`src/rtl/hamming_pkg.sv`:
```
// rtl/hamming_pkg.sv - shared Hamming(15,11) constants, parity masks and TX FSM encoding
//
// Purpose: widths, parity bit positions and parity-coverage masks used by both
// the encoder and the decoder (for syndrome calculation), plus the serialiser
// state encoding.
// Ports: none (package).
package hamming_pkg;

  localparam int MSG_W = 11;
  localparam int CW_W  = 15;

  // Codeword bit index of each parity bit (Hamming position - 1).
  localparam int P1_POS = 0;
  localparam int P2_POS = 1;
  localparam int P4_POS = 3;
  localparam int P8_POS = 7;

  // Bit i of a mask is set when Hamming position (i+1) has the matching
  // position bit set; XOR-reducing codeword & mask gives a parity or syndrome bit.
  localparam logic [CW_W-1:0] P1_MASK = 15'h5555;
  localparam logic [CW_W-1:0] P2_MASK = 15'h6666;
  localparam logic [CW_W-1:0] P4_MASK = 15'h7878;
  localparam logic [CW_W-1:0] P8_MASK = 15'h7F80;

  typedef enum logic [1:0] {
    ST_IDLE  = 2'd0,
    ST_START = 2'd1,
    ST_DATA  = 2'd2,
    ST_STOP  = 2'd3
  } tx_state_e;

endpackage

```
`src/rtl/hamming_encoder_15_11.sv`:
```
// rtl/hamming_encoder_15_11.sv - combinational Hamming(15,11) even-parity encoder
//
// Purpose: place the 11 data bits at the non-power-of-two Hamming positions and
// fill positions 1, 2, 4 and 8 with even parity over their coverage sets.
// Ports:
//   msg_in  input  [10:0]  message d10..d0
//   cw_out  output [14:0]  codeword, bit index = Hamming position - 1
module hamming_encoder_15_11
  import hamming_pkg::*;
(
  input  logic [MSG_W-1:0] msg_in,
  output logic [CW_W-1:0]  cw_out
);

  logic [CW_W-1:0] data_cw;

  always_comb begin
    data_cw       = '0;
    data_cw[2]    = msg_in[0];
    data_cw[6:4]  = msg_in[3:1];
    data_cw[14:8] = msg_in[10:4];

    // Parity slots are zero in data_cw, so masking the whole word is safe.
    cw_out         = data_cw;
    cw_out[P1_POS] = ^(data_cw & P1_MASK);
    cw_out[P2_POS] = ^(data_cw & P2_MASK);
    cw_out[P4_POS] = ^(data_cw & P4_MASK);
    cw_out[P8_POS] = ^(data_cw & P8_MASK);
  end

endmodule

```
`src/rtl/hamming_code_encoder_tx.sv`:
```
// rtl/hamming_code_encoder_tx.sv - Hamming(15,11) encoder with UART frame serialiser
//
// Purpose: accept an 11-bit message on a valid/ready handshake, encode it and
// send the 15-bit codeword LSB first as start + 15 data + stop bits.
// Ports:
//   clk_en        input        block clock, rising edge
//   rst_n_en      input        asynchronous active-low reset
//   msg_in_en     input  [10:0] message, sampled at handshake
//   msg_valid_en  input        message valid
//   msg_ready_en  output       idle, can accept a message
//   tx_out_en     output       registered serial line, idle high
//   busy_en       output       frame in progress (inverse of ready)
module hamming_code_encoder_tx
  import hamming_pkg::*;
#(
  parameter int CLKS_PER_BIT = 16
) (
  input  logic             clk_en,
  input  logic             rst_n_en,
  input  logic [MSG_W-1:0] msg_in_en,
  input  logic             msg_valid_en,
  output logic             msg_ready_en,
  output logic             tx_out_en,
  output logic             busy_en
);

  localparam int              CNT_W    = (CLKS_PER_BIT > 1) ? $clog2(CLKS_PER_BIT) : 1;
  localparam logic [CNT_W-1:0] BAUD_MAX = CNT_W'(CLKS_PER_BIT - 1);
  localparam logic [3:0]       LAST_BIT = 4'(CW_W - 1);

  tx_state_e        state_q, state_d;
  logic [CNT_W-1:0] baud_q, baud_d;
  logic [3:0]       bit_idx_q, bit_idx_d;
  logic [CW_W-1:0]  cw_q, cw_d;
  logic             tx_q, tx_d;

  logic [CW_W-1:0]  enc_cw;
  logic             baud_done;

  hamming_encoder_15_11 u_encoder (
    .msg_in (msg_in_en),
    .cw_out (enc_cw)
  );

  assign baud_done    = (baud_q == BAUD_MAX);
  assign msg_ready_en = (state_q == ST_IDLE);
  assign busy_en      = ~msg_ready_en;
  assign tx_out_en    = tx_q;

  // tx_d is the line value for the next cycle, so each bit boundary loads the
  // upcoming bit's level and the line stays a pure flop output.
  always_comb begin
    state_d   = state_q;
    baud_d    = baud_q;
    bit_idx_d = bit_idx_q;
    cw_d      = cw_q;
    tx_d      = tx_q;

    case (state_q)
      ST_IDLE: begin
        tx_d = 1'b1;
        if (msg_valid_en) begin
          cw_d    = enc_cw;
          baud_d  = '0;
          tx_d    = 1'b0;
          state_d = ST_START;
        end
      end
      ST_START: begin
        if (baud_done) begin
          baud_d    = '0;
          bit_idx_d = 4'd0;
          tx_d      = cw_q[0];
          state_d   = ST_DATA;
        end else begin
          baud_d = baud_q + CNT_W'(1);
        end
      end
      ST_DATA: begin
        if (baud_done) begin
          baud_d = '0;
          if (bit_idx_q == LAST_BIT) begin
            tx_d    = 1'b1;
            state_d = ST_STOP;
          end else begin
            bit_idx_d = bit_idx_q + 4'd1;
            tx_d      = cw_q[bit_idx_d];
          end
        end else begin
          baud_d = baud_q + CNT_W'(1);
        end
      end
      ST_STOP: begin
        if (baud_done) begin
          baud_d  = '0;
          tx_d    = 1'b1;
          state_d = ST_IDLE;
        end else begin
          baud_d = baud_q + CNT_W'(1);
        end
      end
      default: begin
        baud_d  = '0;
        tx_d    = 1'b1;
        state_d = ST_IDLE;
      end
    endcase
  end

  always_ff @(posedge clk_en or negedge rst_n_en) begin
    if (!rst_n_en) begin
      state_q   <= ST_IDLE;
      baud_q    <= '0;
      bit_idx_q <= 4'd0;
      cw_q      <= '0;
      tx_q      <= 1'b1;
    end else begin
      state_q   <= state_d;
      baud_q    <= baud_d;
      bit_idx_q <= bit_idx_d;
      cw_q      <= cw_d;
      tx_q      <= tx_d;
    end
  end

endmodule
```
`config.mk`:
```
export PLATFORM = asap7
export DESIGN_NAME = hamming_code_encoder_tx
export DESIGN_NICKNAME = d
export VERILOG_FILES = /design/src/rtl/hamming_pkg.sv /design/src/rtl/hamming_encoder_15_11.sv /design/src/rtl/hamming_code_encoder_tx.sv
export SDC_FILE = /design/constraint.sdc
export NUM_CORES = 1
export LEC_CHECK = 0
export BUFFER_PORTS_ARGS = -buffer_cell BUFx2_ASAP7_75t_R
export CORE_UTILIZATION = 40
export CORNER = BC
export CTS_CLUSTER_DIAMETER = 25
export DETAILED_ROUTE_END_ITERATION = 16
export GPL_TIMING_DRIVEN = 0
export PLACE_DENSITY = 0.7
export SYNTH_ARGS = -nofsm -noshare
export SYNTH_HDL_FRONTEND = slang
export SYNTH_HIERARCHICAL = 1
export SYNTH_MINIMUM_KEEP_SIZE = 0
export SYNTH_SLANG_ARGS = --single-unit
```
`constraint.sdc`:
```
# times in ps, capacitances in fF
create_clock -name clk_en -period 260 [get_ports clk_en]
set_clock_uncertainty 20 [all_clocks]
set_input_delay 52 -clock clk_en [delete_from_list [all_inputs] [get_ports clk_en]]
set_output_delay 52 -clock clk_en [all_outputs]
set_load 2 [all_outputs]
```
==> results of run 1 <==
cells by family after synthesis:
logic type                share of synthesized area [%]
AOI/OAI and AO/OA                                  20.2
and+or+nand+nor                                    18.6
xor gates and xnor gates                           12.9
DFF                                                39.9
other                                             0.177
buffers and inverters                              8.21
through the flow:
| stage | total power, mW | instance area [um^2] | cells | worst slack (ps) |
|---|---|---|---|---|
| finish | 0.245 | 29.0 | 276 | 12.6 |
| global placement | 0.171 | 28.6 | 272 | 49.5 |
| global route | 0.252 | 29.0 | 276 | 6.58 |
| CTS | 0.246 | 29.0 | 276 | 12.4 |
| floorplan | 0.159 | 25.8 | 200 | 54.6 |
| detailed placement | 0.171 | 28.6 | 272 | 49.2 |
synth_stat cells:
cell,n
AO21x1,31
DFFASRHQNx1,26
NOR2x1,21
BUFx2,14
INVx1,9
XNOR2x1,9
AND2x2,8
AND3x1,8
OA21x2,6
XNOR2x2,6
OR3x1,5
OAI21x1,3
OR2x2,3
XOR2x2,3
AO21x2,2
AO32x1,2
BUFx4f,2
BUFx6f,2
NAND2x1,2
OA211x2,2
AO211x2,1
AO221x1,1
AOI21x1,1
INVx4,1
NOR2x2,1
OA22x2,1
OR2x4,1
OR3x2,1
OR5x1,1
TIEHIx1,1
XOR2x1,1
power by group through the flow:
stage / Clock, mW / Combinational, mW / Sequential, mW
after detailed placement: 0 / 0.0513 / 0.120
after CTS: 0.0788 / 0.0513 / 0.116
after global placement: 0 / 0.0511 / 0.120
after global routing: 0.0826 / 0.0532 / 0.116
after floorplan: 0 / 0.0397 / 0.120
final: 0.0783 / 0.0510 / 0.116
state kept, by name (all words and copies together), names as in the netlist:
| name | flops |
|---|---|
| tx_out_en | 1 |
| cw_q | 15 |
| state_q | 2 |
| baud_q | 4 |
| bit_idx_q | 4 |
worst max-delay path, stage by stage (launching register included):
cell,delay (ps)
DFFASRHQNx1,62
NAND2x1,31
INVx1,22
BUFx2,21
metal layers:
| metal | GRT usage (%) | vias up |
|---|---|---|
| M1 | - | 623 |
| M2 | 11.7 | 851 |
| M3 | 9.59 | 49 |
| M4 | 1.17 | 6 |
| M5 | 1.47 | 0 |
| M6 | 0 | 0 |
| M7 | 0 | - |
how the worst min path moves through the flow:
stage	start	cells after the start	slack, ps	end
2_1_floorplan	rst_n_en	0	6	tx_out_en
3_3_place_gp	state_q[0]	1	30	state_q[0]
3_5_place_dp	state_q[0]	1	30	state_q[0]
4_1_cts	rst_n_en	1	3	bit_idx_q[1]
5_1_grt	rst_n_en	1	3	bit_idx_q[1]
6_report	rst_n_en	1	3	bit_idx_q[1]
area by class of cell:
cell class | count | share of cell area (%)
buffer | 18 | 5.33
multi-input combinational | 120 | 44.1
sequential | 26 | 34.0
timing repair buffer | 16 | 4.02
tap | 56 | 5.63
tie | 26 | 3.92
inverter | 10 | 1.66
clock buffer | 4 | 1.36
==> flow_summary.ini, run 1 <==
[sta]
worst_pin_slew_ps = 84.7
hold_viol = 0
min_period_ps = 247
whs_ps = 2.51
relSlewSlack_pct = 73.5
setup-violations-final = 0
tns_ps = 0
report.final.slew_viol_count = 0
grt_setup_unrepaired = false
fmax_ghz = 4.04
fin_crit_sh_pct = 95.1

[cells_and_area]
drive_gt1_share_pct = 33.6
fillers = 337
layout_common_cells = BUFx2 (33), AO21x1 (31), DFFASRHQNx1 (26), TIEHIx1 (26), NOR2x1 (21)
regArea_um2 = 9.86
final_nets = 235
final_common_cell = BUFx2
syn_to_final_growth_pct = 17.4
multi_input_comb_area_um2 = 12.8
utilization_pct = 49.0
diodes = 0

[yosys]
synth_seq_area_share_pct = 39.9
synth.distinct_cells = 31
synthCells = 175
synthDominantCellAreaShare_pct = 39.9
synth_top_area_cell = DFFASRHQNx1
ys_seq_elements = 26
synth.area.top_cells = DFFASRHQNx1 (40%), AO21x1 (11%), NOR2x1 (7.4%)
synth_area_um2 = 24.7
yosysWarnings = 33
synth.avg_cell_area_um2 = 0.141

[worst_setup_path]
r2r_cells = 5
crit_end = msg_ready_en
critPathLaunch = state_q[0]
rrSetupSlack_ps = 42
r2r_start = baud_q[0]
cp_data_required_time_ps = 188
timing.rr.end = bit_idx_q[3]
critPathKind = reg -> out
cp_data_arrival_time_ps = 175
start_kind = flop
end_kind = output port
path_max_fanout = 7

[floorplanning]
rows = 28
die_area_um2 = 97.2
initial_core_util_pct = 41.7
die_x_um = 9.86
io_pins = 17
core_um2 = 59.2
die_y_um = 9.86

[run_status]
status = complete, no violations

[power]
seqPwrFrac_pct = 47.3
leakagePower_nw = 17.5
power.switching_uw = 68.4
combinationalPowerShare_pct = 20.8
internal_power_uw = 177
p_per_area_nw_per_um2 = 8460
sw_frac_of_total_pct = 27.9
p_clk_share_pct = 31.9
ir_worst_vdd_v = 0.00239

[routing]
viasPerCell = 5.54
first_pass_iters = 3
vias = 1529
wl_m2_um = 159
drtIter0Drc = 19
top_layer = M5
drc = 0
wl_m4_um = 20
dr_wl_m3_um = 181
wl_per_cell_um = 1.34
wirelength_um = 369
drtAntennaViolNets = 0

[min_path]
hold_class = in -> async

[grt]
grt_pass1_wl_um = 630
grt_pass1_vias = 1433
grt_max_degree = 27
grt-ovfl-total = 0
grtUsageTotal_pct = 4.91

[cts]
numClockSinks = 26
root_buffer = BUFx2
cts_tree = built
cts-resized-gates = 0
clkSlewWorstSetupHoldPaths_ps = 32
insertion_delay_ps = 37
cts_made_buffers = 3
cts_htree_levels = 1
clockBufferDepth = 2
postCtsSetupBuffers = 0
cts-hold-fix-buffers = 0

[placed_design]
place.gp.congestion = 0.510
portBuffers = 16
dpl.hpwl_um = 295

[job]
maxCapViolCount = 0
No activity file was read; power rests on OpenSTA's default activity.
==> run 2, diff against run 1 <==
Settings changed: PLACE_DENSITY 0.7 to unset.
==> flow_summary.ini, run 2 (synthesis results as in run 1) <==
[run_status]
status = complete, no violations

[floorplanning]
die_x_um = 9.86
die_area_um2 = 97.2
die_y_um = 9.86
core_um2 = 59.2
io_pins = 17
initial_core_util_pct = 41.7
rows = 28

[placed_design]
place.gp.congestion = 0.517
dpl.hpwl_um = 309
portBuffers = 16

[cells_and_area]
largest_reg_flops = 15
layout_common_cells = BUFx2 (33), AO21x1 (31), DFFASRHQNx1 (26), TIEHIx1 (26), NOR2x1 (21)
syn_to_final_growth_pct = 17.4
top_regs = cw_q (15), baud_q (4), bit_idx_q (4)
drive_gt1_share_pct = 33.6
final_common_cell = BUFx2
utilization_pct = 49.0
final_nets = 235
largest-register = cw_q
diodes = 0

[worst_setup_path]
critPathMaxStageDelay_ps = 62
crit_chain = NAND2x1 -> INVx1 -> BUFx2
path_max_fanout = 7
end_kind = output port
crit_family = flip-flops
cp_data_required_time_ps = 188
critPathKind = reg -> out
slowest_stage = DFFASRHQNx1
start_kind = flop
cp_num_buf_inv = 2
cp_data_arrival_time_ps = 175

[routing]
first_pass_iters = 3
vias = 1551
wirelength_um = 402
drtIter0Drc = 29
viasPerCell = 5.62
drc = 0
drtAntennaViolNets = 0
wl_per_cell_um = 1.46

[grt]
grt-ovfl-total = 0
grt_pass1_vias = 1493
grt_max_degree = 27
grtUsageTotal_pct = 5.48
grt_pass1_wl_um = 701

[cts]
cts_tree = built
cts_made_buffers = 3
cts_htree_levels = 1
root_buffer = BUFx2
cts-hold-fix-buffers = 0
postCtsSetupBuffers = 0
clkSlewWorstSetupHoldPaths_ps = 33
clockBufferDepth = 2
insertion_delay_ps = 38
cts-resized-gates = 0
numClockSinks = 26

[sta]
tns_ps = 0
grt_setup_unrepaired = false
relSlewSlack_pct = 72.2
fmax_ghz = 4.05
hold_viol = 0
whs_ps = 1.81
report.final.slew_viol_count = 0
min_period_ps = 247
setup-violations-final = 0
worst_pin_slew_ps = 88.8
fin_crit_sh_pct = 95.0

[power]
leakagePower_nw = 17.5
p_per_area_nw_per_um2 = 8510
ir_worst_vdd_v = 0.00277

[job]
maxCapViolCount = 0

[min_path]
hold_class = in -> async
==> run 2: cell counts in the layout (fill, tap and decap cells not counted) <==
No cell type changed its count.
==> run 2: area by class of cell <==
class | instances | area [um^2]
fill | 348 | 30.2
multi-input combinational | 120 | 12.8
sequential | 26 | 9.86
tap | 56 | 1.63
buffer | 18 | 1.55
timing repair buffer | 16 | 1.17
tie | 26 | 1.14
inverter | 10 | 0.481
clock buffer | 4 | 0.394
==> run 2: through the flow <==
stage | instance area, um^2 | power, mW | setup slack [ps] | cells
final | 29.0 | 0.247 | 13.1 | 276
after global routing | 29.0 | 0.254 | 3.79 | 276
after CTS | 29.0 | 0.249 | 11.2 | 276
after detailed placement | 28.6 | 0.171 | 46.9 | 272
after global placement | 28.6 | 0.171 | 47.3 | 272
after floorplan | 25.8 | 0.159 | 54.6 | 200
==> run 2: worst paths after layout <==
path                              start           end  slack (ps)  depth (start not counted)
setup reg to reg              baud_q[0]  bit_idx_q[3]          41                          5
hold reg to reg              state_q[0]    state_q[0]          30                          1
min in group clk_en        msg_valid_en     baud_q[2]          14                          3
max in group asynchronous      rst_n_en     tx_out_en         180                          1
setup / recovery             state_q[0]  msg_ready_en          13                          3
hold / removal                 rst_n_en  bit_idx_q[0]           2                          1
==> run 2: worst reg2reg max path, stage by stage, from the launching register on <==
cell,delay [ps]
DFFASRHQNx1,60
OR3x2,39
OR2x2,23
OR5x1,40
NOR2x1,10
OA21x2,16
==> run 2: power by group <==
group	leakage [nW]	switching, mW	internal (mW)
Clock	0.283	0.0463	0.0332
Sequential	3.19	0	0.116
Combinational	14.1	0.0236	0.0276
Total	17.5	0.0699	0.177
==> run 2: layer usage <==
| metal | global-route usage, % | wire [um] |
|---|---|---|
| M2 | 13.2 | 179 |
| M3 | 10.5 | 188 |
| M4 | 1.25 | 25 |
| M5 | 1.78 | 9 |
| M6 | 0 | 0 |
| M7 | 0 | 0 |
==> run 3, diff against run 2 <==
Settings changed: REMOVE_ABC_BUFFERS set to 1.
==> flow_summary.ini, run 3 (synthesis results as in run 1) <==
[placed_design]
dpl.hpwl_um = 303
portBuffers = 16
place.gp.congestion = 0.530
placedCellCount = 254
placed_area_um2 = 27.0

[sta]
tns_ps = 0
report.final.slew_viol_count = 0
hold_viol = 0
worst_pin_slew_ps = 111
whs_ps = 2.44
min_period_ps = 245
setup-violations-final = 0
fmax_ghz = 4.08
fin_crit_sh_pct = 94.4
grt_setup_unrepaired = false
relSlewSlack_pct = 65.5

[routing]
first_pass_iters = 3
drtIter0Drc = 19
wl_per_cell_um = 1.51
vias = 1516
drc = 0
wirelength_um = 391
drtAntennaViolNets = 0
viasPerCell = 5.85

[cts]
cts-hold-fix-buffers = 0
clockBufferDepth = 2
cts_htree_levels = 1
numClockSinks = 26
cts_made_buffers = 3
root_buffer = BUFx2
cts_tree = built
insertion_delay_ps = 37
clkSlewWorstSetupHoldPaths_ps = 31

[power]
leakagePower_nw = 16.0
combinationalPowerShare_pct = 21.7
sw_frac_of_total_pct = 29.8
internal_power_uw = 157
ir_worst_vdd_v = 0.00202
p_per_area_nw_per_um2 = 8140
seqPwrFrac_pct = 51.9
power.switching_uw = 66.7
p_clk_share_pct = 26.4

[floorplanning]
initial_core_util_pct = 41.7
core_um2 = 59.2
die_x_um = 9.86
io_pins = 17
die_y_um = 9.86
rows = 28
die_area_um2 = 97.2

[run_status]
status = complete, no violations

[worst_setup_path]
start_kind = flop
slowest_stage = DFFASRHQNx1
cp_data_arrival_time_ps = 173
path_max_fanout = 7
critPathMaxStageDelay_ps = 61
end_kind = output port
critPathKind = reg -> out
crit_chain = NAND2x1 -> INVx1 -> BUFx2
cp_data_required_time_ps = 188

[cells_and_area]
largest-register = cw_q
drive_gt1_share_pct = 28.6
final_nets = 219
syn_to_final_growth_pct = 11.2
layout_common_cells = AO21x1 (31), DFFASRHQNx1 (26), TIEHIx1 (26)
largest_reg_flops = 15
top_regs = cw_q (15), baud_q (4), bit_idx_q (4)
fin_area_um2 = 27.5
final_common_cell = AO21x1
stdcell_count = 259
diodes = 0

[grt]
grt_pass1_vias = 1502
grt-ovfl-total = 0
grt_max_degree = 32
grtUsageTotal_pct = 5.17
grt_pass1_wl_um = 663

[job]
maxCapViolCount = 0

[min_path]
hold_class = in -> async
## run 3: worst paths after layout
| kind | slack, ps | to | from | depth (start not counted) |
|---|---|---|---|---|
| max reg2reg | 24 | tx_out_en | bit_idx_q[1] | 6 |
| min in group clk_en | 6 | cw_q[8] | msg_in_en[4] | 2 |
| min reg2reg | 30 | state_q[0] | state_q[0] | 1 |
| max | 15 | msg_ready_en | state_q[0] | 3 |
| min | 2 | baud_q[2] | rst_n_en | 1 |
| max in group asynchronous | 178 | tx_out_en | rst_n_en | 1 |
## run 3: through the flow
stage	util [%]	total power [mW]	setup WS (ps)
final	46.4	0.224	14.6
after global routing	46.4	0.230	5.71
after CTS	46.1	0.226	7.03
after detailed placement	45.7	0.168	-10.2
after global placement	45.7	0.168	-9.74
after floorplan	-	0.156	13.0
## run 3: per-layer routing
| metal | global-route usage (%) | share of wire, % | vias to the layer above | wire length (um) |
|---|---|---|---|---|
| M2 | 11.1 | 37 | 853 | 144 |
| M6 | 0 | 0 | 0 | 0 |
| M3 | 10.9 | 52 | 65 | 205 |
| M5 | 1.65 | 2.8 | 0 | 11 |
| M7 | 0 | 0 | - | 0 |
| M1 | - | - | 588 | - |
| M4 | 1.50 | 7.2 | 10 | 28 |
## run 3: critical path, delay by kind of cell, from the launching register on
family | cells | cell delay [ps]
buffers and inverters | 2 | 43
DFF | 1 | 61
and+or+nand+nor | 1 | 30
## run 3: area by class of cell
class | instances | area [um^2]
Inverter | 10 | 0.481
Tap cell | 56 | 1.63
Timing Repair Buffer | 18 | 1.34
Sequential cell | 26 | 9.86
Clock buffer | 3 | 0.219
Tie cell | 26 | 1.14
Fill cell | 338 | 31.7
Multi-Input combinational cell | 120 | 12.8
## run 3: repair_timing
item                       4_1_cts  5_1_grt
gates resized for setup          1        0
setup endpoints to repair        1        1
setup buffers                    0        2
## run 3: power by group through the flow
stage / logic, mW / clock network [mW] / registers (mW)
4_1_cts: 0.0486 / 0.0610 / 0.116
2_1_floorplan: 0.0361 / 0 / 0.120
3_5_place_dp: 0.0485 / 0 / 0.120
5_1_grt: 0.0506 / 0.0639 / 0.116
6_report: 0.0486 / 0.0590 / 0.116
3_3_place_gp: 0.0480 / 0 / 0.120
